===== src/rtl/hazard_stall_unit_pkg.sv =====
// Shared types and constants for the decode-stage hazard/stall controller.
// Optional feature macro: HAZARD_PERF_EN (performance counters, see top).
package hazard_pkg;

    // Controller FSM states.
    typedef enum logic [1:0] {
        RUN    = 2'd0,
        STALL1 = 2'd1,
        STALL2 = 2'd2
    } state_t;

    // Number of stall cycles a hazard in decode requires.
    typedef enum logic [1:0] {
        NEED_NONE  = 2'd0,
        NEED_ONE   = 2'd1,
        NEED_TWO   = 2'd2,
        NEED_THREE = 2'd3
    } need_t;

    // Architectural zero register; writes to it never create a dependency.
    localparam logic [4:0] REG_ZERO = 5'd0;

endpackage


===== src/rtl/hazard_stall_unit_if.sv =====
// Bundle of decode/EX/MEM status inputs and pipeline control outputs of the
// hazard/stall controller. The master drives pipeline status; the slave is
// the controller.
interface hazard_stall_unit_if #(
    parameter int unsigned REG_W = 5,
    parameter int unsigned CNT_W = 32
);
    logic [REG_W-1:0] IF_ID_RS;
    logic [REG_W-1:0] IF_ID_RT;
    logic             IF_ID_USES_RT;
    logic             IF_ID_BRANCH;
    logic             ID_EX_MEMREAD;
    logic             ID_EX_REGWRITE;
    logic [REG_W-1:0] ID_EX_WREG;
    logic             EX_MEM_MEMREAD;
    logic [REG_W-1:0] EX_MEM_RD;
    logic             BRANCH_TAKEN;
    logic             JUMP;
    logic             MEM_BUSY;
    logic             PC_WRITE;
    logic             IF_ID_WRITE;
    logic             ID_EX_BUBBLE;
    logic             IF_ID_FLUSH;
    logic [CNT_W-1:0] STALL_CYCLES;
    logic [CNT_W-1:0] FLUSH_COUNT;

    modport master (
        output IF_ID_RS, IF_ID_RT, IF_ID_USES_RT, IF_ID_BRANCH,
               ID_EX_MEMREAD, ID_EX_REGWRITE, ID_EX_WREG,
               EX_MEM_MEMREAD, EX_MEM_RD, BRANCH_TAKEN, JUMP, MEM_BUSY,
        input  PC_WRITE, IF_ID_WRITE, ID_EX_BUBBLE, IF_ID_FLUSH,
               STALL_CYCLES, FLUSH_COUNT
    );

    modport slave (
        input  IF_ID_RS, IF_ID_RT, IF_ID_USES_RT, IF_ID_BRANCH,
               ID_EX_MEMREAD, ID_EX_REGWRITE, ID_EX_WREG,
               EX_MEM_MEMREAD, EX_MEM_RD, BRANCH_TAKEN, JUMP, MEM_BUSY,
        output PC_WRITE, IF_ID_WRITE, ID_EX_BUBBLE, IF_ID_FLUSH,
               STALL_CYCLES, FLUSH_COUNT
    );
endinterface


===== src/rtl/hazard_stall_unit_detect.sv =====
// Combinational hazard classifier: decides how many stall cycles the
// instruction in decode needs given the producers in EX and MEM.
module hazard_detect
    import hazard_pkg::*;
#(
    parameter int unsigned REG_W = 5
) (
    input  logic [REG_W-1:0] if_id_rs,
    input  logic [REG_W-1:0] if_id_rt,
    input  logic             if_id_uses_rt,
    input  logic             if_id_branch,
    input  logic             id_ex_memread,
    input  logic             id_ex_regwrite,
    input  logic [REG_W-1:0] id_ex_wreg,
    input  logic             ex_mem_memread,
    input  logic [REG_W-1:0] ex_mem_rd,
    output need_t            need
);

    logic ex_match;
    logic mem_match;

    // Producer register matches a source the decode instruction actually reads.
    always_comb begin
        ex_match  = (id_ex_wreg != REG_W'(REG_ZERO)) &&
                    ((id_ex_wreg == if_id_rs) || (if_id_uses_rt && (id_ex_wreg == if_id_rt)));
        mem_match = (ex_mem_rd != REG_W'(REG_ZERO)) &&
                    ((ex_mem_rd == if_id_rs) || (if_id_uses_rt && (ex_mem_rd == if_id_rt)));
    end

    // Prioritised rules: branches resolve in decode so they wait longer.
    always_comb begin
        need = NEED_NONE;
        if (if_id_branch) begin
            if (id_ex_memread && ex_match) begin
                need = NEED_TWO;
            end else if (id_ex_regwrite && ex_match) begin
                need = NEED_ONE;
            end else if (ex_mem_memread && mem_match) begin
                need = NEED_ONE;
            end
        end else if (id_ex_memread && ex_match) begin
            need = NEED_ONE;
        end
    end

endmodule


===== src/rtl/hazard_stall_unit.sv =====
// Decode-stage hazard controller: stalls PC and IF/ID, injects ID/EX bubbles,
// flushes IF/ID on taken branches/jumps and freezes on MEM_BUSY.
// Define HAZARD_PERF_EN to build the STALL_CYCLES/FLUSH_COUNT counters;
// otherwise those ports read as zero.
module hazard_stall_unit
    import hazard_pkg::*;
#(
    parameter int unsigned REG_W = 5,
    parameter int unsigned CNT_W = 32
) (
    input logic                clk,
    input logic                reset_n,
    hazard_stall_unit_if.slave bus
);

    state_t state_q;
    state_t state_d;
    need_t  need;

    logic pc_write;
    logic if_id_write;
    logic bubble;
    logic flush;
    logic frozen;

    hazard_detect #(
        .REG_W(REG_W)
    ) u_detect (
        .if_id_rs       (bus.IF_ID_RS),
        .if_id_rt       (bus.IF_ID_RT),
        .if_id_uses_rt  (bus.IF_ID_USES_RT),
        .if_id_branch   (bus.IF_ID_BRANCH),
        .id_ex_memread  (bus.ID_EX_MEMREAD),
        .id_ex_regwrite (bus.ID_EX_REGWRITE),
        .id_ex_wreg     (bus.ID_EX_WREG),
        .ex_mem_memread (bus.EX_MEM_MEMREAD),
        .ex_mem_rd      (bus.EX_MEM_RD),
        .need           (need)
    );

    // Mealy output decode and next-state: first stall cycle has zero latency.
    // Reset forces the free-running RUN decode; MEM_BUSY freezes everything.
    always_comb begin
        state_d     = state_q;
        pc_write    = 1'b1;
        if_id_write = 1'b1;
        bubble      = 1'b0;
        flush       = 1'b0;
        frozen      = 1'b0;
        if (!reset_n) begin
            state_d = RUN;
        end else if (bus.MEM_BUSY) begin
            frozen      = 1'b1;
            pc_write    = 1'b0;
            if_id_write = 1'b0;
        end else begin
            unique case (state_q)
                RUN: begin
                    if (need == NEED_NONE) begin
                        flush = bus.JUMP || (bus.IF_ID_BRANCH && bus.BRANCH_TAKEN);
                    end else begin
                        pc_write    = 1'b0;
                        if_id_write = 1'b0;
                        bubble      = 1'b1;
                        if (need == NEED_TWO) begin
                            state_d = STALL1;
                        end else if (need == NEED_THREE) begin
                            state_d = STALL2;
                        end
                    end
                end
                STALL1: begin
                    pc_write    = 1'b0;
                    if_id_write = 1'b0;
                    bubble      = 1'b1;
                    state_d     = RUN;
                end
                STALL2: begin
                    pc_write    = 1'b0;
                    if_id_write = 1'b0;
                    bubble      = 1'b1;
                    state_d     = STALL1;
                end
                default: begin
                    state_d = RUN;
                end
            endcase
        end
    end

    // FSM state register with synchronous active-low reset.
    always_ff @(posedge clk) begin
        if (!reset_n) begin
            state_q <= RUN;
        end else begin
            state_q <= state_d;
        end
    end

    assign bus.PC_WRITE     = pc_write;
    assign bus.IF_ID_WRITE  = if_id_write;
    assign bus.ID_EX_BUBBLE = bubble;
    assign bus.IF_ID_FLUSH  = flush;

`ifdef HAZARD_PERF_EN
    logic [CNT_W-1:0] stall_cnt_q;
    logic [CNT_W-1:0] stall_cnt_d;
    logic [CNT_W-1:0] flush_cnt_q;
    logic [CNT_W-1:0] flush_cnt_d;

    // Event counters advance only on non-frozen cycles and wrap naturally.
    always_comb begin
        stall_cnt_d = stall_cnt_q;
        flush_cnt_d = flush_cnt_q;
        if (!frozen) begin
            stall_cnt_d = stall_cnt_q + CNT_W'(bubble);
            flush_cnt_d = flush_cnt_q + CNT_W'(flush);
        end
    end

    // Counter registers with synchronous active-low reset.
    always_ff @(posedge clk) begin
        if (!reset_n) begin
            stall_cnt_q <= '0;
            flush_cnt_q <= '0;
        end else begin
            stall_cnt_q <= stall_cnt_d;
            flush_cnt_q <= flush_cnt_d;
        end
    end

    assign bus.STALL_CYCLES = stall_cnt_q;
    assign bus.FLUSH_COUNT  = flush_cnt_q;
`else
    logic unused_frozen;
    assign unused_frozen    = frozen;
    assign bus.STALL_CYCLES = '0;
    assign bus.FLUSH_COUNT  = '0;
`endif

endmodule


===== src/flat_wrapper.sv =====
// flat-port wrapper written by rule: the top's interface ports become plain ports
module hazard_stall_unit_flat import hazard_pkg::*;
#(
    parameter int unsigned REG_W = 5,
    parameter int unsigned CNT_W = 32
)
  (clk, reset_n, bus_IF_ID_RS, bus_IF_ID_RT, bus_IF_ID_USES_RT, bus_IF_ID_BRANCH, bus_ID_EX_MEMREAD, bus_ID_EX_REGWRITE, bus_ID_EX_WREG, bus_EX_MEM_MEMREAD, bus_EX_MEM_RD, bus_BRANCH_TAKEN, bus_JUMP, bus_MEM_BUSY, bus_PC_WRITE, bus_IF_ID_WRITE, bus_ID_EX_BUBBLE, bus_IF_ID_FLUSH, bus_STALL_CYCLES, bus_FLUSH_COUNT);
  hazard_stall_unit_if #(.REG_W(REG_W), .CNT_W(CNT_W)) bus_i ();
  input logic clk;
  input logic reset_n;
  input wire logic [$bits(bus_i.IF_ID_RS)-1:0] bus_IF_ID_RS;
  input wire logic [$bits(bus_i.IF_ID_RT)-1:0] bus_IF_ID_RT;
  input wire logic [$bits(bus_i.IF_ID_USES_RT)-1:0] bus_IF_ID_USES_RT;
  input wire logic [$bits(bus_i.IF_ID_BRANCH)-1:0] bus_IF_ID_BRANCH;
  input wire logic [$bits(bus_i.ID_EX_MEMREAD)-1:0] bus_ID_EX_MEMREAD;
  input wire logic [$bits(bus_i.ID_EX_REGWRITE)-1:0] bus_ID_EX_REGWRITE;
  input wire logic [$bits(bus_i.ID_EX_WREG)-1:0] bus_ID_EX_WREG;
  input wire logic [$bits(bus_i.EX_MEM_MEMREAD)-1:0] bus_EX_MEM_MEMREAD;
  input wire logic [$bits(bus_i.EX_MEM_RD)-1:0] bus_EX_MEM_RD;
  input wire logic [$bits(bus_i.BRANCH_TAKEN)-1:0] bus_BRANCH_TAKEN;
  input wire logic [$bits(bus_i.JUMP)-1:0] bus_JUMP;
  input wire logic [$bits(bus_i.MEM_BUSY)-1:0] bus_MEM_BUSY;
  output wire logic [$bits(bus_i.PC_WRITE)-1:0] bus_PC_WRITE;
  output wire logic [$bits(bus_i.IF_ID_WRITE)-1:0] bus_IF_ID_WRITE;
  output wire logic [$bits(bus_i.ID_EX_BUBBLE)-1:0] bus_ID_EX_BUBBLE;
  output wire logic [$bits(bus_i.IF_ID_FLUSH)-1:0] bus_IF_ID_FLUSH;
  output wire logic [$bits(bus_i.STALL_CYCLES)-1:0] bus_STALL_CYCLES;
  output wire logic [$bits(bus_i.FLUSH_COUNT)-1:0] bus_FLUSH_COUNT;
  assign bus_i.IF_ID_RS = bus_IF_ID_RS;
  assign bus_i.IF_ID_RT = bus_IF_ID_RT;
  assign bus_i.IF_ID_USES_RT = bus_IF_ID_USES_RT;
  assign bus_i.IF_ID_BRANCH = bus_IF_ID_BRANCH;
  assign bus_i.ID_EX_MEMREAD = bus_ID_EX_MEMREAD;
  assign bus_i.ID_EX_REGWRITE = bus_ID_EX_REGWRITE;
  assign bus_i.ID_EX_WREG = bus_ID_EX_WREG;
  assign bus_i.EX_MEM_MEMREAD = bus_EX_MEM_MEMREAD;
  assign bus_i.EX_MEM_RD = bus_EX_MEM_RD;
  assign bus_i.BRANCH_TAKEN = bus_BRANCH_TAKEN;
  assign bus_i.JUMP = bus_JUMP;
  assign bus_i.MEM_BUSY = bus_MEM_BUSY;
  assign bus_PC_WRITE = bus_i.PC_WRITE;
  assign bus_IF_ID_WRITE = bus_i.IF_ID_WRITE;
  assign bus_ID_EX_BUBBLE = bus_i.ID_EX_BUBBLE;
  assign bus_IF_ID_FLUSH = bus_i.IF_ID_FLUSH;
  assign bus_STALL_CYCLES = bus_i.STALL_CYCLES;
  assign bus_FLUSH_COUNT = bus_i.FLUSH_COUNT;
  hazard_stall_unit #(.REG_W(REG_W), .CNT_W(CNT_W)) u_core (.clk(clk), .reset_n(reset_n), .bus(bus_i));
endmodule

===== config.mk =====
export PLATFORM = ihp-sg13g2
export DESIGN_NAME = hazard_stall_unit_flat
export DESIGN_NICKNAME = d
export VERILOG_FILES = /design/src/rtl/hazard_stall_unit_pkg.sv /design/src/rtl/hazard_stall_unit_if.sv /design/src/rtl/hazard_stall_unit_detect.sv /design/src/rtl/hazard_stall_unit.sv /design/src/flat_wrapper.sv
export SDC_FILE = /design/constraint.sdc
export NUM_CORES = 1
export LEC_CHECK = 0
export BUFFER_PORTS_ARGS = -buffer_cell sg13g2_buf_2
export CAP_MARGIN = 20
export CORE_MARGIN = 25
export CORE_UTILIZATION = 32
export DETAILED_ROUTE_END_ITERATION = 6
export PLACE_DENSITY = 0.79
export RECOVER_POWER = 50
export SLEW_MARGIN = 30
export SYNTH_ARGS = -nofsm -noshare
export SYNTH_HDL_FRONTEND = slang
export SYNTH_SLANG_ARGS = --single-unit
export TNS_END_PERCENT = 20

===== constraint.sdc =====
create_clock -name clk -period 1.05 [get_ports clk]
set_input_delay 0.21 -clock clk [delete_from_list [all_inputs] [get_ports clk]]
set_output_delay 0.21 -clock clk [all_outputs]
set_load 0.02 [all_outputs]

===== ihp-sg13g2_excerpts/config.mk =====
# Excerpt of ihp-sg13g2/config.mk
# The design's config.mk overrides what is set with ?=.
export DONT_USE_CELLS += \
sg13g2_lgcp_1 \
sg13g2_sighold \
sg13g2_slgcp_1 \
sg13g2_dfrbp_2
export IO_PLACER_V ?= Metal2
export IO_PLACER_H ?= Metal3
export CORE_MARGIN ?= 17.5
export PLACE_DENSITY ?= 0.65
export MIN_ROUTING_LAYER    ?= Metal2
export MAX_ROUTING_LAYER    ?= Metal5

===== ihp-sg13g2_excerpts/tech.lef =====
# Excerpt of ihp-sg13g2/lef/sg13g2_tech.lef
LAYER Metal1
  TYPE ROUTING ;
  DIRECTION HORIZONTAL ;
  PITCH 0.42 ;
  WIDTH 0.16 ;
END Metal1
LAYER Metal2
  TYPE ROUTING ;
  DIRECTION VERTICAL ;
  PITCH 0.48 ;
  WIDTH 0.20 ;
END Metal2
LAYER Metal3
  TYPE ROUTING ;
  DIRECTION HORIZONTAL ;
  PITCH 0.42 ;
  WIDTH 0.20 ;
END Metal3
LAYER Metal4
  TYPE ROUTING ;
  DIRECTION VERTICAL ;
  PITCH 0.48 ;
  WIDTH 0.20 ;
END Metal4
LAYER Metal5
  TYPE ROUTING ;
  DIRECTION HORIZONTAL ;
  PITCH 0.42 ;
  WIDTH 0.20 ;
END Metal5
# Excerpt of ihp-sg13g2/lef/sg13g2_stdcell.lef
SITE CoreSite
  CLASS CORE ;
  SIZE 0.48 BY 3.78 ;
END CoreSite

===== ihp-sg13g2_excerpts/setRC.tcl =====
# Excerpt of ihp-sg13g2/setRC.tcl
# kohm/um and pF/um, for estimates until the routed wires are extracted.
set_layer_rc -layer Metal2 -resistance 2.53519E-03 -capacitance 1.69121E-04
set_layer_rc -layer Metal3 -resistance 1.54329E-03 -capacitance 1.82832E-04
set_layer_rc -layer Metal4 -resistance 6.31424E-04 -capacitance 1.66454E-04
set_layer_rc -layer Metal5 -resistance 6.84051E-04 -capacitance 8.57431E-05
set_wire_rc -signal -resistance 2.07259E-03 -capacitance 1.73072E-04
set_wire_rc -clock -resistance 2.48603E-03 -capacitance 1.44812E-04

===== ihp-sg13g2_excerpts/cells.lib =====
/* Parts of the Liberty data used for synthesis and timing (excerpt, values as in the source). It
   holds, for a selection of cell families, the type with the most total area after synthesis (run
   1). Some cells of the worst setup path after layout (run 1) are included. Delay tables are given
   for some arcs of that path, cut to the rows and columns near its slews and loads. Of an arc's
   conditions, only those that set its delay on the path are kept. Further tables are examples, with
   their first few index points only. Other cells, attributes and tables are omitted. */
/* ihp-sg13g2/lib/sg13g2_stdcell_typ_1p20V_25C.lib */
library (sg13g2_stdcell_typ_1p20V_25C) {
  delay_model : table_lookup;
  capacitive_load_unit (1,pf);
  leakage_power_unit : "1pW";
  time_unit : "1ns";
  voltage_unit : "1V";
  nom_temperature : 25;
  nom_voltage : 1.2;
  operating_conditions (sg13g2_stdcell_typ_1p20V_25C) {
    process : 1;
    temperature : 25;
    voltage : 1.2;
  }
  power_lut_template (POWER_7x7ds1) {
    variable_1 : input_transition_time;
    variable_2 : total_output_net_capacitance;
  }
  lu_table_template (TIMING_DELAY_7x7ds1) {
    variable_1 : input_net_transition;
    variable_2 : total_output_net_capacitance;
  }
  cell (sg13g2_a21o_2) {
    area : 14.5152;
    pin (X) {
      direction : "output";
      function : "((A1*A2)+B1)";
      max_capacitance : 0.6;
      timing () {
        related_pin : "A2";
        timing_sense : positive_unate;
        timing_type : combinational;
        when : "!B1";
        cell_fall (TIMING_DELAY_7x7ds1) {
          index_1 ("0.0186, 0.0966, 0.174");
          index_2 ("0.001, 0.0468");
          values ( \
            "0.125686, 0.20309", \
            "0.157745, 0.235208", \
            "0.181923, 0.260682" \
          );
        }
      }
    }
    pin (A1) {
      direction : "input";
      capacitance : 0.00289873;
      rise_capacitance : 0.00286464;
      fall_capacitance : 0.00293283;
    }
    pin (A2) {
      direction : "input";
      capacitance : 0.00289238;
      rise_capacitance : 0.00291945;
      fall_capacitance : 0.00286531;
    }
    pin (B1) {
      direction : "input";
      capacitance : 0.00274853;
      rise_capacitance : 0.00279527;
      fall_capacitance : 0.00270179;
    }
  }
  cell (sg13g2_a22oi_1) {
    area : 10.8486;
    pin (Y) {
      direction : "output";
      function : "!((A1*A2)+(B1*B2))";
      max_capacitance : 0.3;
      timing () {
        related_pin : "B1";
        timing_sense : negative_unate;
        timing_type : combinational;
        when : "(A1 * !A2)";
        cell_fall (TIMING_DELAY_7x7ds1) {
          index_1 ("0.0966, 0.174, 0.3294");
          index_2 ("0.001, 0.0234");
          values ( \
            "0.0650739, 0.169775", \
            "0.0807496, 0.201356", \
            "0.101953, 0.253105" \
          );
        }
      }
    }
    pin (A1) {
      direction : "input";
      capacitance : 0.00310361;
      rise_capacitance : 0.00308057;
      fall_capacitance : 0.00312665;
    }
    pin (A2) {
      direction : "input";
      capacitance : 0.00309569;
      rise_capacitance : 0.00314706;
      fall_capacitance : 0.00304433;
    }
    pin (B1) {
      direction : "input";
      capacitance : 0.00303787;
      rise_capacitance : 0.00317505;
      fall_capacitance : 0.0029007;
    }
    pin (B2) {
      direction : "input";
      capacitance : 0.00301539;
      rise_capacitance : 0.00307879;
      fall_capacitance : 0.002952;
    }
  }
  cell (sg13g2_buf_1) {
    area : 7.2576;
    cell_leakage_power : 110.317;
    pin (X) {
      direction : "output";
      function : "A";
      max_capacitance : 0.3;
      internal_power () {
        related_pin : "A";
        rise_power (POWER_7x7ds1) {
          index_1 ("0.0186, 0.0966, 0.174");
          index_2 ("0.001, 0.0234");
          values ( \
            "0.00571442, 0.00612442", \
            "0.00544305, 0.00577911", \
            "0.00548104, 0.00572757" \
          );
        }
      }
    }
    pin (A) {
      direction : "input";
      capacitance : 0.00226339;
      rise_capacitance : 0.00229273;
      fall_capacitance : 0.00223405;
    }
  }
  cell (sg13g2_buf_8) {
    area : 23.5872;
    pin (X) {
      direction : "output";
      function : "A";
      max_capacitance : 2.4;
      timing () {
        related_pin : "A";
        timing_sense : positive_unate;
        timing_type : combinational;
        cell_fall (TIMING_DELAY_7x7ds1) {
          index_1 ("0.0186, 0.0966");
          index_2 ("0.001, 0.1872, 0.312");
          values ( \
            "0.0630408, 0.128584, 0.164302", \
            "0.100198, 0.166951, 0.202729" \
          );
        }
      }
    }
    pin (A) {
      direction : "input";
      capacitance : 0.00856578;
      rise_capacitance : 0.00870885;
      fall_capacitance : 0.00842272;
    }
  }
  cell (sg13g2_dfrbpq_1) {
    area : 48.9888;
    cell_leakage_power : 510.516;
    pin (Q) {
      direction : "output";
      function : "IQ";
      max_capacitance : 0.3;
    }
    pin (CLK) {
      direction : "input";
      capacitance : 0.00276968;
      rise_capacitance : 0.00296935;
      fall_capacitance : 0.00253673;
    }
    pin (D) {
      direction : "input";
      capacitance : 0.00141962;
      rise_capacitance : 0.00140953;
      fall_capacitance : 0.00142972;
    }
    pin (RESET_B) {
      direction : "input";
      capacitance : 0.00508666;
      rise_capacitance : 0.00509659;
      fall_capacitance : 0.00507838;
    }
    ff (IQ,IQN) {
      clear : "RESET_B'";
      clocked_on : "CLK";
      next_state : "D";
    }
  }
  cell (sg13g2_nor2_2) {
    area : 10.8864;
    pin (Y) {
      direction : "output";
      function : "!(A+B)";
      max_capacitance : 0.3;
      timing () {
        related_pin : "A";
        timing_sense : negative_unate;
        timing_type : combinational;
        cell_fall (TIMING_DELAY_7x7ds1) {
          index_1 ("0.0186, 0.0966, 0.174");
          index_2 ("0.001, 0.0234, 0.039");
          values ( \
            "0.0236448, 0.0508169, 0.0683908", \
            "0.0488899, 0.091966, 0.11369", \
            "0.0630889, 0.119788, 0.147083" \
          );
        }
      }
    }
    pin (A) {
      direction : "input";
      capacitance : 0.00580332;
      rise_capacitance : 0.0057576;
      fall_capacitance : 0.00584904;
    }
    pin (B) {
      direction : "input";
      capacitance : 0.00560432;
      rise_capacitance : 0.00575112;
      fall_capacitance : 0.00545751;
    }
  }
  cell (sg13g2_nor3_2) {
    area : 16.3296;
    pin (Y) {
      direction : "output";
      function : "!(A+B+C)";
      max_capacitance : 0.6;
      timing () {
        related_pin : "B";
        timing_sense : negative_unate;
        timing_type : combinational;
        cell_rise (TIMING_DELAY_7x7ds1) {
          index_1 ("0.0186, 0.0966");
          index_2 ("0.001, 0.0468");
          values ( \
            "0.0646975, 0.269395", \
            "0.0892436, 0.298488" \
          );
        }
      }
    }
    pin (A) {
      direction : "input";
      capacitance : 0.00575969;
      rise_capacitance : 0.00569391;
      fall_capacitance : 0.00582547;
    }
    pin (B) {
      direction : "input";
      capacitance : 0.0057518;
      rise_capacitance : 0.00575015;
      fall_capacitance : 0.00575344;
    }
    pin (C) {
      direction : "input";
      capacitance : 0.00557185;
      rise_capacitance : 0.00574315;
      fall_capacitance : 0.00540054;
    }
  }
  cell (sg13g2_nor4_1) {
    area : 10.8864;
    cell_leakage_power : 99.7618;
    pin (Y) {
      direction : "output";
      function : "!(A+B+C+D)";
      max_capacitance : 0.3;
    }
    pin (A) {
      direction : "input";
      capacitance : 0.00298675;
      rise_capacitance : 0.0029524;
      fall_capacitance : 0.00302109;
    }
    pin (B) {
      direction : "input";
      capacitance : 0.003003;
      rise_capacitance : 0.00299387;
      fall_capacitance : 0.00301212;
    }
    pin (C) {
      direction : "input";
      capacitance : 0.00297233;
      rise_capacitance : 0.00298617;
      fall_capacitance : 0.00295848;
    }
    pin (D) {
      direction : "input";
      capacitance : 0.00283259;
      rise_capacitance : 0.00292446;
      fall_capacitance : 0.00274073;
    }
  }
  cell (sg13g2_xor2_1) {
    area : 14.5152;
    cell_leakage_power : 184.817;
    pin (X) {
      direction : "output";
      function : "(A^B)";
      max_capacitance : 0.3;
      timing () {
        related_pin : "A";
        timing_sense : positive_unate;
        timing_type : combinational;
        when : "!B";
        cell_fall (TIMING_DELAY_7x7ds1) {
          index_1 ("0.0186, 0.0966");
          index_2 ("0.001, 0.0234, 0.039");
          values ( \
            "0.0876569, 0.14919, 0.184604", \
            "0.116582, 0.179129, 0.214719" \
          );
        }
      }
    }
    pin (A) {
      direction : "input";
      capacitance : 0.00574527;
      rise_capacitance : 0.00581365;
      fall_capacitance : 0.00567688;
    }
    pin (B) {
      direction : "input";
      capacitance : 0.00513561;
      rise_capacitance : 0.00521677;
      fall_capacitance : 0.00505445;
    }
  }
}

* Cells and area after synthesis (run 1), for the excerpt's cell types
** Cells by type
- buf_1 :: count 65, area 471.7 µm²
- xor2_1 :: count 16, area 232.2 µm²
- dfrbpq_1 :: count 2, area 98.0 µm²
- nor4_1 :: count 5, area 54.4 µm²
- nor3_2 :: count 1, area 16.3 µm²
- a22oi_1 :: count 1, area 10.8 µm²
- types not in the excerpt (15) :: count 36, area 353.8 µm²
- total :: count 126, area 1237.4 µm²

* Cell delays on the worst setup path of the routed design (run 1)
Extracted parasitics: loads include the wires, and delays are computed at the effective capacitance, not at the whole load.
** Launch
- Path kind :: input to output
- Input arrival :: 0.2100 ns
** Arcs
- buf_8 :: timing arc A to X, edge in and out fall to fall, input wire delay 0.0002 ns, slew at the input 0.0003 ns, fanout 2, load 0.0165 pF, cell delay 0.0598 ns
- xor2_1 :: timing arc A to X, edge in and out fall to fall, input wire delay 0.0002 ns, slew at the input 0.0210 ns, fanout 1, load 0.0069 pF, cell delay 0.1047 ns
- nor4_2 :: timing arc A to Y, edge in and out fall to rise, input wire delay 0.0000 ns, slew at the input 0.0585 ns, fanout 1, load 0.0041 pF, cell delay 0.1428 ns
- a22oi_1 :: timing arc B1 to Y, edge in and out rise to fall, input wire delay 0.0000 ns, slew at the input 0.0996 ns, fanout 2, load 0.0099 pF, cell delay 0.1076 ns
- nor3_2 :: timing arc B to Y, edge in and out fall to rise, input wire delay 0.0001 ns, slew at the input 0.0868 ns, fanout 2, load 0.0136 pF, cell delay 0.1433 ns
- nor2_2 :: timing arc A to Y, edge in and out rise to fall, input wire delay 0.0002 ns, slew at the input 0.1214 ns, fanout 2, load 0.0097 pF, cell delay 0.0718 ns
- a21o_2 :: timing arc A2 to X, edge in and out fall to fall, input wire delay 0.0001 ns, slew at the input 0.0442 ns, fanout 2, load 0.0205 pF, cell delay 0.1689 ns
- buf_8 :: timing arc A to X, edge in and out fall to fall, input wire delay 0.0004 ns, slew at the input 0.0554 ns, fanout 1, load 0.0254 pF, cell delay 0.0891 ns
** At the end point
- Data arrival time :: 1.0996 ns
- Required time :: 0.8400 ns
- Slack :: -0.2596 ns

==> load_flow_metrics.sql, run 1 <==
INSERT INTO impl_metrics (metric_group, metric, value, unit) VALUES
('placed_design', 'port_buffers', '33', ''),
('route', 'first_iter_violations', '27', ''),
('status', 'violations', 'setup timing', ''),
('global_route', 'number_of_antenna_violations_at_the_first_check_in_global_routing', '0', ''),
('clock_network', 'worst_skew_pair.late_latency', '0.13', 'ns'),
('route', 'vias_per_cell', '3.92', ''),
('layout', 'post_layout_nonfiller_instances', '174', ''),
('timing', 'hold-worst-slack', '0.274', 'ns'),
('power_and_ir_drop', 'total_power', '476', 'uW'),
('die', 'taps', '0', ''),
('yosys', 'synthesis.yosys.warnings', '1', ''),
('route', 'routed_len_inst', '27.5', 'um'),
('timing', 'final-max-slew-violation-count', '0', ''),
('route', 'wl', '4780', 'um'),
('layout', 'top_regs', 'u_core.state_q: 2 flops', ''),
('route', 'vias', '682', ''),
('critical_path', 'timing.setup.critical_path_class', 'input port to output port', ''),
('yosys', 'synth.ff_latch_count', '2', ''),
('power_and_ir_drop', 'vdd_ir_drop_max', '1.93', 'mV'),
('global_route', 'overall_track_demand_over_capacity_in_global_routing', '4.75', '%'),
('critical_path', 'critical_path_arrival', '1.10', 'ns'),
('critical_path', 'cp-start-kind', 'input port', ''),
('placed_design', 'dp_cells', '170', ''),
('clock_network', 'cts_max_path_buffers', '2', ''),
('yosys', 'syn_area_per_cell', '9.82', 'um^2'),
('yosys', 'post_synthesis_instance_area', '1240', 'um^2'),
('timing', 'report.final.setup_viol', '4', ''),
('global_route', 'grt_pass1_vias', '697', ''),
('layout', 'final_nets', '206', ''),
('clock_network', 'clock-root-buffer', 'buf_2', ''),
('layout', 'syn2layout_area_growth', '52.9', '%'),
('clock_network', 'tritoncts_num_sinks', '2', ''),
('power_and_ir_drop', 'power.static_leakage', '126', 'nW'),
('placed_design', 'hpwl', '4250', 'um'),
('die', 'die-area', '12600', 'um^2'),
('placed_design', 'placedInstanceArea', '1620', 'um^2'),
('yosys', 'synth_most_common_cell', 'buf_1', ''),
('yosys', 'syn_inst', '126', ''),
('timing', 'layout_min_cycle_time', '1.31', 'ns'),
('clock_network', 'htree_num_levels', '1', ''),
('min_path', 'timing.hold.worst.class', 'input port to flip-flop', ''),
('global_route', 'grt_pass1_wl', '6040', 'um'),
('yosys', 'synth_largest_area_cell', 'buf_1', ''),
('placed_design', 'gp_routability_congestion', '0.571', ''),
('die', 'floorplan.die.width', '112', 'um'),
('layout', 'largest-register', 'u_core.state_q', ''),
('timing', 'finalCritPeriodShare', '125', '%'),
('route', 'drc_errors', '0', ''),
('yosys', 'yosys.cell_types.count', '21', ''),
('yosys', 'synth_top_area_share', '38.1', '%'),
('timing', 'fin_ws', '-0.260', 'ns'),
('timing', 'max_slew.worst_pin.slew', '0.145', 'ns'),
('timing', 'relSlewSlack', '94.2', '%'),
('yosys', 'ys_seq_area_share', '7.92', '%'),
('critical_path', 'worstPathMaxFanout', '2', ''),
('global_route', 'grt_max_degree', '8', ''),
('status', 'outcome', 'complete, but fails checks', ''),
('die', 'num_io_pins', '98', ''),
('layout', 'largest_reg_flops', '2', ''),
('global_route', 'gr-total-overflow', '0', ''),
('yosys', 'synth.area.top_cells', 'buf_1 38%, xor2_1 19%, dfrbpq_1 7.9%, xnor2_1 4.7%, nor4_1 4.4%', ''),
('clock_network', 'tritoncts.num_buffers', '3', ''),
('clock_network', 'tritoncts_clock_tree', 'done', ''),
('layout', 'final_layout_size_suffix_gt1_share', '25.3', '%'),
('yosys', 'synth_ff_type', 'dfrbpq_1', ''),
('clock_network', 'postCtsHoldBufs', '0', ''),
('timing', 'grt_setup_unrepaired', 'true', ''),
('critical_path', 'timing.critical_path.to_type', 'output port', ''),
('timing', 'fmaxAchievable', '764', 'MHz'),
('layout', 'postLayoutCellArea', '1890', 'um^2'),
('clock_network', 'cts.reportedPaths.clkPinSlew', '0.03', 'ns'),
('yosys', 'yosys-top-cells-count', '65 x buf_1, 16 x xor2_1, 5 x nor4_1', ''),
('route', 'first_pass_iters', '3', ''),
('route', 'drtAntennaViolNets', '0', ''),
('layout', 'num_antenna_cells', '0', ''),
('die', 'rows', '16', ''),
('timing', 'hold_violations_final', '0', ''),
('critical_path', 'worst_ep_required_time', '0.84', 'ns'),
('timing', 'fin_worst_skew', '0.00442', 'ns'),
('flow_run', 'count_of_maximum_capacitance_violations', '0', ''),
('timing', 'number_of_max_fanout_violations_in_the_final_report', '0', ''),
('die', 'fp.coreArea', '3720', 'um^2'),
('die', 'floorplan.die.height', '112', 'um'),
('power_and_ir_drop', 'power_density', '252', 'nW/um^2'),
('die', 'floorplan.initialDensity', '33.3', '%');
[power by group]
group | internal (mW) | switching, mW | total [mW]
clock | 0.0554 | 0.0283 | 0.0838
sequential | 0.104 | 0.000213 | 0.104
combinational | 0.115 | 0.173 | 0.289
total | 0.274 | 0.202 | 0.476
[cell type report]
class                      count  area (um^2)
timing repair buffer          46          606
clock buffer                   3         27.2
multi-input combinational     57          682
tie                           66          479
sequential                     2         98.0
fill                         226         1820
[cells in the final DEF (no fill, tap or decap), types with 2 or more instances in the layout]
| master | Yosys | final |
|---|---|---|
| nor4_1 | 5 | 4 |
| buf_2 | 0 | 24 |
| buf_8 | 0 | 12 |
| nor2_1 | 4 | 3 |
| dfrbpq_1 | 2 | 2 |
| nor3_1 | 4 | 3 |
| o21ai_1 | 2 | 2 |
| and2_1 | 4 | 4 |
| tiehi | 1 | 2 |
| buf_1 | 65 | 12 |
| a21oi_1 | 4 | 3 |
| nor4_2 | 1 | 2 |
| nand2_1 | 2 | 2 |
| nand2b_1 | 2 | 2 |
| tielo | 1 | 64 |
| xor2_1 | 16 | 16 |
| nor3_2 | 1 | 2 |
| nand3_1 | 4 | 4 |
| xnor2_1 | 4 | 4 |
[through the flow]
stage | setup TNS [ns] | util [%] | worst slack (ns)
final | -0.980 | 50.9 | -0.260
after global routing | -1.28 | 50.9 | -0.331
after CTS | -0.770 | 44.7 | -0.213
after detailed placement | -0.862 | 43.5 | -0.232
after global placement | -0.759 | 43.5 | -0.202
after floorplan | -0.194 | - | -0.118
[cell families (layout without fill, tap and decap cells)]
| kind of cell | after synthesis | after routing | synth area share (%) |
|---|---|---|---|
| AO/OA/AOI/OAI | 8 | 8 | 6.30 |
| AND/OR/NAND/NOR | 29 | 29 | 23.0 |
| flip-flops | 2 | 2 | 7.92 |
| buffers and inverters | 65 | 49 | 38.1 |
| other | 2 | 66 | 1.17 |
| XOR/XNOR | 20 | 20 | 23.5 |
[repair_timing]
| action | 4_1_cts | 5_1_grt |
|---|---|---|
| resized for setup | 2 | 18 |
| setup buffers | 0 | 1 |
| pin swaps | 1 | 14 |
| setup endpoints to repair | 4 | 4 |
[final timing paths]
kind	to	slack [ns]	startpoint	cells past startpoint
hold reg to reg	u_core.state_q[0]	0.35	u_core.state_q[0]	2
setup / recovery	bus_PC_WRITE	-0.26	bus_IF_ID_RT[0]	8
hold / removal	u_core.state_q[0]	0.27	reset_n	3
setup reg to reg	u_core.state_q[0]	0.49	u_core.state_q[0]	3
[per-layer routing]
| metal | GRT usage, % | vias to the layer above | routed length (um) |
|---|---|---|---|
| Metal1 | - | 374 | - |
| Metal2 | 13.0 | 306 | 2740 |
| Metal3 | 6.73 | 2 | 1980 |
| Metal4 | 0 | 0 | 65 |
| Metal5 | 0 | - | 0 |
[worst max-delay path, stage by stage]
cell	delay [ns]
buf_8	0.06
xor2_1	0.10
nor4_2	0.14
a22oi_1	0.11
nor3_2	0.14
nor2_2	0.07
a21o_2	0.17
buf_8	0.09
(Power assumes the default switching activity.)
==> inputs of run 2 (changes only) <==
BUFFER_PORTS_ARGS = unset   (was -buffer_cell sg13g2_buf_2)
CORE_AREA = 25 25 88 91   (was unset)
CORE_MARGIN = unset   (was 25)
CORE_UTILIZATION = unset   (was 32)
DIE_AREA = 0 0 113 116   (was unset)
DONT_BUFFER_PORTS = 1   (was unset)
PLACE_DENSITY = 0.48   (was 0.79)
==> run 2 against run 1 <==
The run still ends with setup timing unresolved. Clock skew fell by 0.0032 ns. Clock power fell by 7.2%. Routed wire length fell by 13%. Maximum frequency rose by 11%. Die area rose by 4.2%. Global-route usage fell by 0.67 points. Sequential cell count did not move. Critical path depth fell by 1. Critical path type unchanged.
==> load_flow_metrics.sql, run 2 (synthesized netlist as in run 1, its figures left out) <==
INSERT INTO impl_metrics (metric_group, metric, value, unit) VALUES
('layout', 'utilization', '33.2', '%'),
('critical_path', 'timing.setup.critical_path_class', 'input port to output port', ''),
('min_path', 'timing.hold.worst.class', 'input port to flip-flop', ''),
('route', 'drtAntennaViolNets', '0', ''),
('global_route', 'grt_pass1_wl', '5360', 'um'),
('layout', 'post_layout_nonfiller_instances', '133', ''),
('global_route', 'gr-total-overflow', '0', ''),
('timing', 'relSlewSlack', '94.0', '%'),
('layout', 'num_antenna_cells', '0', ''),
('die', 'rows', '17', ''),
('placed_design', 'gp_routability_congestion', '0.555', ''),
('critical_path', 'regToRegStartpoint', 'u_core.state_q[0]', ''),
('timing', 'fin_worst_skew', '0.00125', 'ns'),
('critical_path', 'ff2ff_path_depth', '3', ''),
('layout', 'final_nets', '165', ''),
('power_and_ir_drop', 'power_density', '274', 'nW/um^2'),
('layout', 'postLayoutCellArea', '1330', 'um^2'),
('clock_network', 'tritoncts_clock_tree', 'done', ''),
('timing', 'report.final.setup_viol', '4', ''),
('clock_network', 'tritoncts.num_buffers', '3', ''),
('clock_network', 'cts.reportedPaths.clkPinSlew', '0.02', 'ns'),
('critical_path', 'cpLargestDelayFamily', 'simple AND/OR/NAND/NOR gates', ''),
('clock_network', 'worst_skew_pair.late_latency', '0.12', 'ns'),
('route', 'vias', '516', ''),
('route', 'first_pass_iters', '2', ''),
('timing', 'layout_min_cycle_time', '1.18', 'ns'),
('timing', 'number_of_max_fanout_violations_in_the_final_report', '0', ''),
('die', 'taps', '0', ''),
('critical_path', 'worstPathMaxFanout', '3', ''),
('die', 'floorplan.die.width', '113', 'um'),
('clock_network', 'htree_num_levels', '1', ''),
('route', 'vias_per_cell', '3.88', ''),
('die', 'fp.coreArea', '4010', 'um^2'),
('layout', 'top_regs', 'u_core.state_q: 2 flops', ''),
('route', 'first_iter_violations', '18', ''),
('timing', 'hold_violations_final', '0', ''),
('critical_path', 'cp-start-kind', 'input port', ''),
('route', 'routed_len_inst', '31.4', 'um'),
('die', 'floorplan.initialDensity', '30.9', '%'),
('critical_path', 'r2r-end', 'u_core.state_q[0]', ''),
('placed_design', 'dp_cells', '130', ''),
('critical_path', 'crit_buf_inv', '1', ''),
('status', 'violations', 'setup timing', ''),
('critical_path', 'slowest_stage', 'nor4_2', ''),
('die', 'num_io_pins', '98', ''),
('route', 'drc_errors', '0', ''),
('layout', 'final_common_cell', 'tielo', ''),
('layout', 'most-common-layout-cells', '64 x tielo, 16 x xor2_1', ''),
('timing', 'fin_ws', '-0.126', 'ns'),
('timing', 'max_slew.worst_pin.slew', '0.150', 'ns'),
('critical_path', 'worst_ep_required_time', '0.84', 'ns'),
('placed_design', 'hpwl', '4000', 'um'),
('critical_path', 'crit_chain', 'xor2_1 -> nor4_2 -> a22oi_1 -> nor3_2 -> nor4_1 -> nor3_1 -> buf_2', ''),
('layout', 'syn2layout_area_growth', '7.48', '%'),
('power_and_ir_drop', 'total_power', '364', 'uW'),
('critical_path', 'critPathCapture', 'bus_ID_EX_BUBBLE', ''),
('critical_path', 'critical_path_arrival', '0.97', 'ns'),
('placed_design', 'port_buffers', '0', ''),
('placed_design', 'placedInstanceArea', '1280', 'um^2'),
('clock_network', 'postCtsHoldBufs', '0', ''),
('clock_network', 'tritoncts_num_sinks', '2', ''),
('status', 'outcome', 'complete, but fails checks', ''),
('global_route', 'grt_pass1_vias', '569', ''),
('power_and_ir_drop', 'power.static_leakage', '166', 'nW'),
('global_route', 'overall_track_demand_over_capacity_in_global_routing', '4.08', '%'),
('critical_path', 'timing.critical_path.to_type', 'output port', ''),
('critical_path', 'timing.reg2reg.setup_slack', '0.49', 'ns'),
('global_route', 'grt_max_degree', '8', ''),
('critical_path', 'critical_path_depth', '7', ''),
('critical_path', 'crit_path_max_incr_delay', '0.15', 'ns'),
('clock_network', 'cts_max_path_buffers', '2', ''),
('power_and_ir_drop', 'vdd_ir_drop_max', '0.959', 'mV'),
('flow_run', 'count_of_maximum_capacitance_violations', '0', ''),
('die', 'die-area', '13100', 'um^2'),
('layout', 'final_layout_size_suffix_gt1_share', '7.52', '%'),
('route', 'wl', '4170', 'um'),
('global_route', 'number_of_antenna_violations_at_the_first_check_in_global_routing', '0', ''),
('timing', 'final-max-slew-violation-count', '0', ''),
('layout', 'largest_reg_flops', '2', ''),
('timing', 'finalCritPeriodShare', '112', '%'),
('layout', 'largest-register', 'u_core.state_q', ''),
('clock_network', 'clock-root-buffer', 'buf_2', ''),
('timing', 'fmaxAchievable', '850', 'MHz'),
('timing', 'hold-worst-slack', '0.181', 'ns'),
('die', 'floorplan.die.height', '116', 'um'),
('timing', 'grt_setup_unrepaired', 'true', ''),
('critical_path', 'crit_start', 'bus_ID_EX_WREG[0]', '');
run 2: cell count changes in the layout (fill, tap and decap cells not counted):
cell	previous run	this run
a21o_2	1	0
nor2_1	3	4
buf_2	24	4
buf_16	1	0
a21o_1	0	1
and2_1	4	3
buf_1	12	3
and2_2	0	1
nor2_2	1	0
nor3_2	2	1
buf_8	12	1
nor3_1	3	4
run 2: worst min path at each step:
| stage | from | slack (ns) | depth (start not counted) | endpoint |
|---|---|---|---|---|
| after global routing | bus_MEM_BUSY | 0.18 | 1 | u_core.state_q[1] |
| after detailed placement | bus_MEM_BUSY | 0.31 | 1 | u_core.state_q[1] |
| after global placement | bus_MEM_BUSY | 0.31 | 1 | u_core.state_q[1] |
| after CTS | bus_MEM_BUSY | 0.18 | 1 | u_core.state_q[1] |
| final | bus_MEM_BUSY | 0.18 | 1 | u_core.state_q[1] |
| after floorplan | bus_MEM_BUSY | 0.31 | 1 | u_core.state_q[1] |
run 2: metal layers:
metal	global-route usage (%)	vias up	routed length [um]
Metal1	-	292	-
Metal2	9.63	224	2140
Metal3	6.91	0	2040
Metal5	0	-	0
Metal4	0	0	0
run 2: through the flow:
| step | setup WS [ns] | setup TNS (ns) |
|---|---|---|
| 2_1_floorplan | -0.118 | -0.194 |
| 3_3_place_gp | -0.127 | -0.467 |
| 3_5_place_dp | -0.152 | -0.573 |
| 4_1_cts | -0.134 | -0.468 |
| 5_1_grt | -0.206 | -0.754 |
| 6_report | -0.126 | -0.456 |
run 2: cell type report:
cell class                      count  area, um^2
Fill cell                         288        2680
Clock buffer                        3        27.2
Tie cell                           66         479
Timing Repair Buffer                5        54.4
Multi-Input combinational cell     57         671
Sequential cell                     2        98.0
run 2: power breakdown:
part / total (mW) / switching, mW / internal, mW
Clock: 0.0778 / 0.0225 / 0.0552
Combinational: 0.182 / 0.138 / 0.0448
Sequential: 0.104 / 0.000226 / 0.104
run 2: timing repair:
action / 4_1_cts / 5_1_grt
setup endpoints to repair: 4 / 4
hold endpoints to repair: 0 / 0
setup buffers: 0 / 0
cloned: 0 / 0
gates resized for setup: 3 / 0
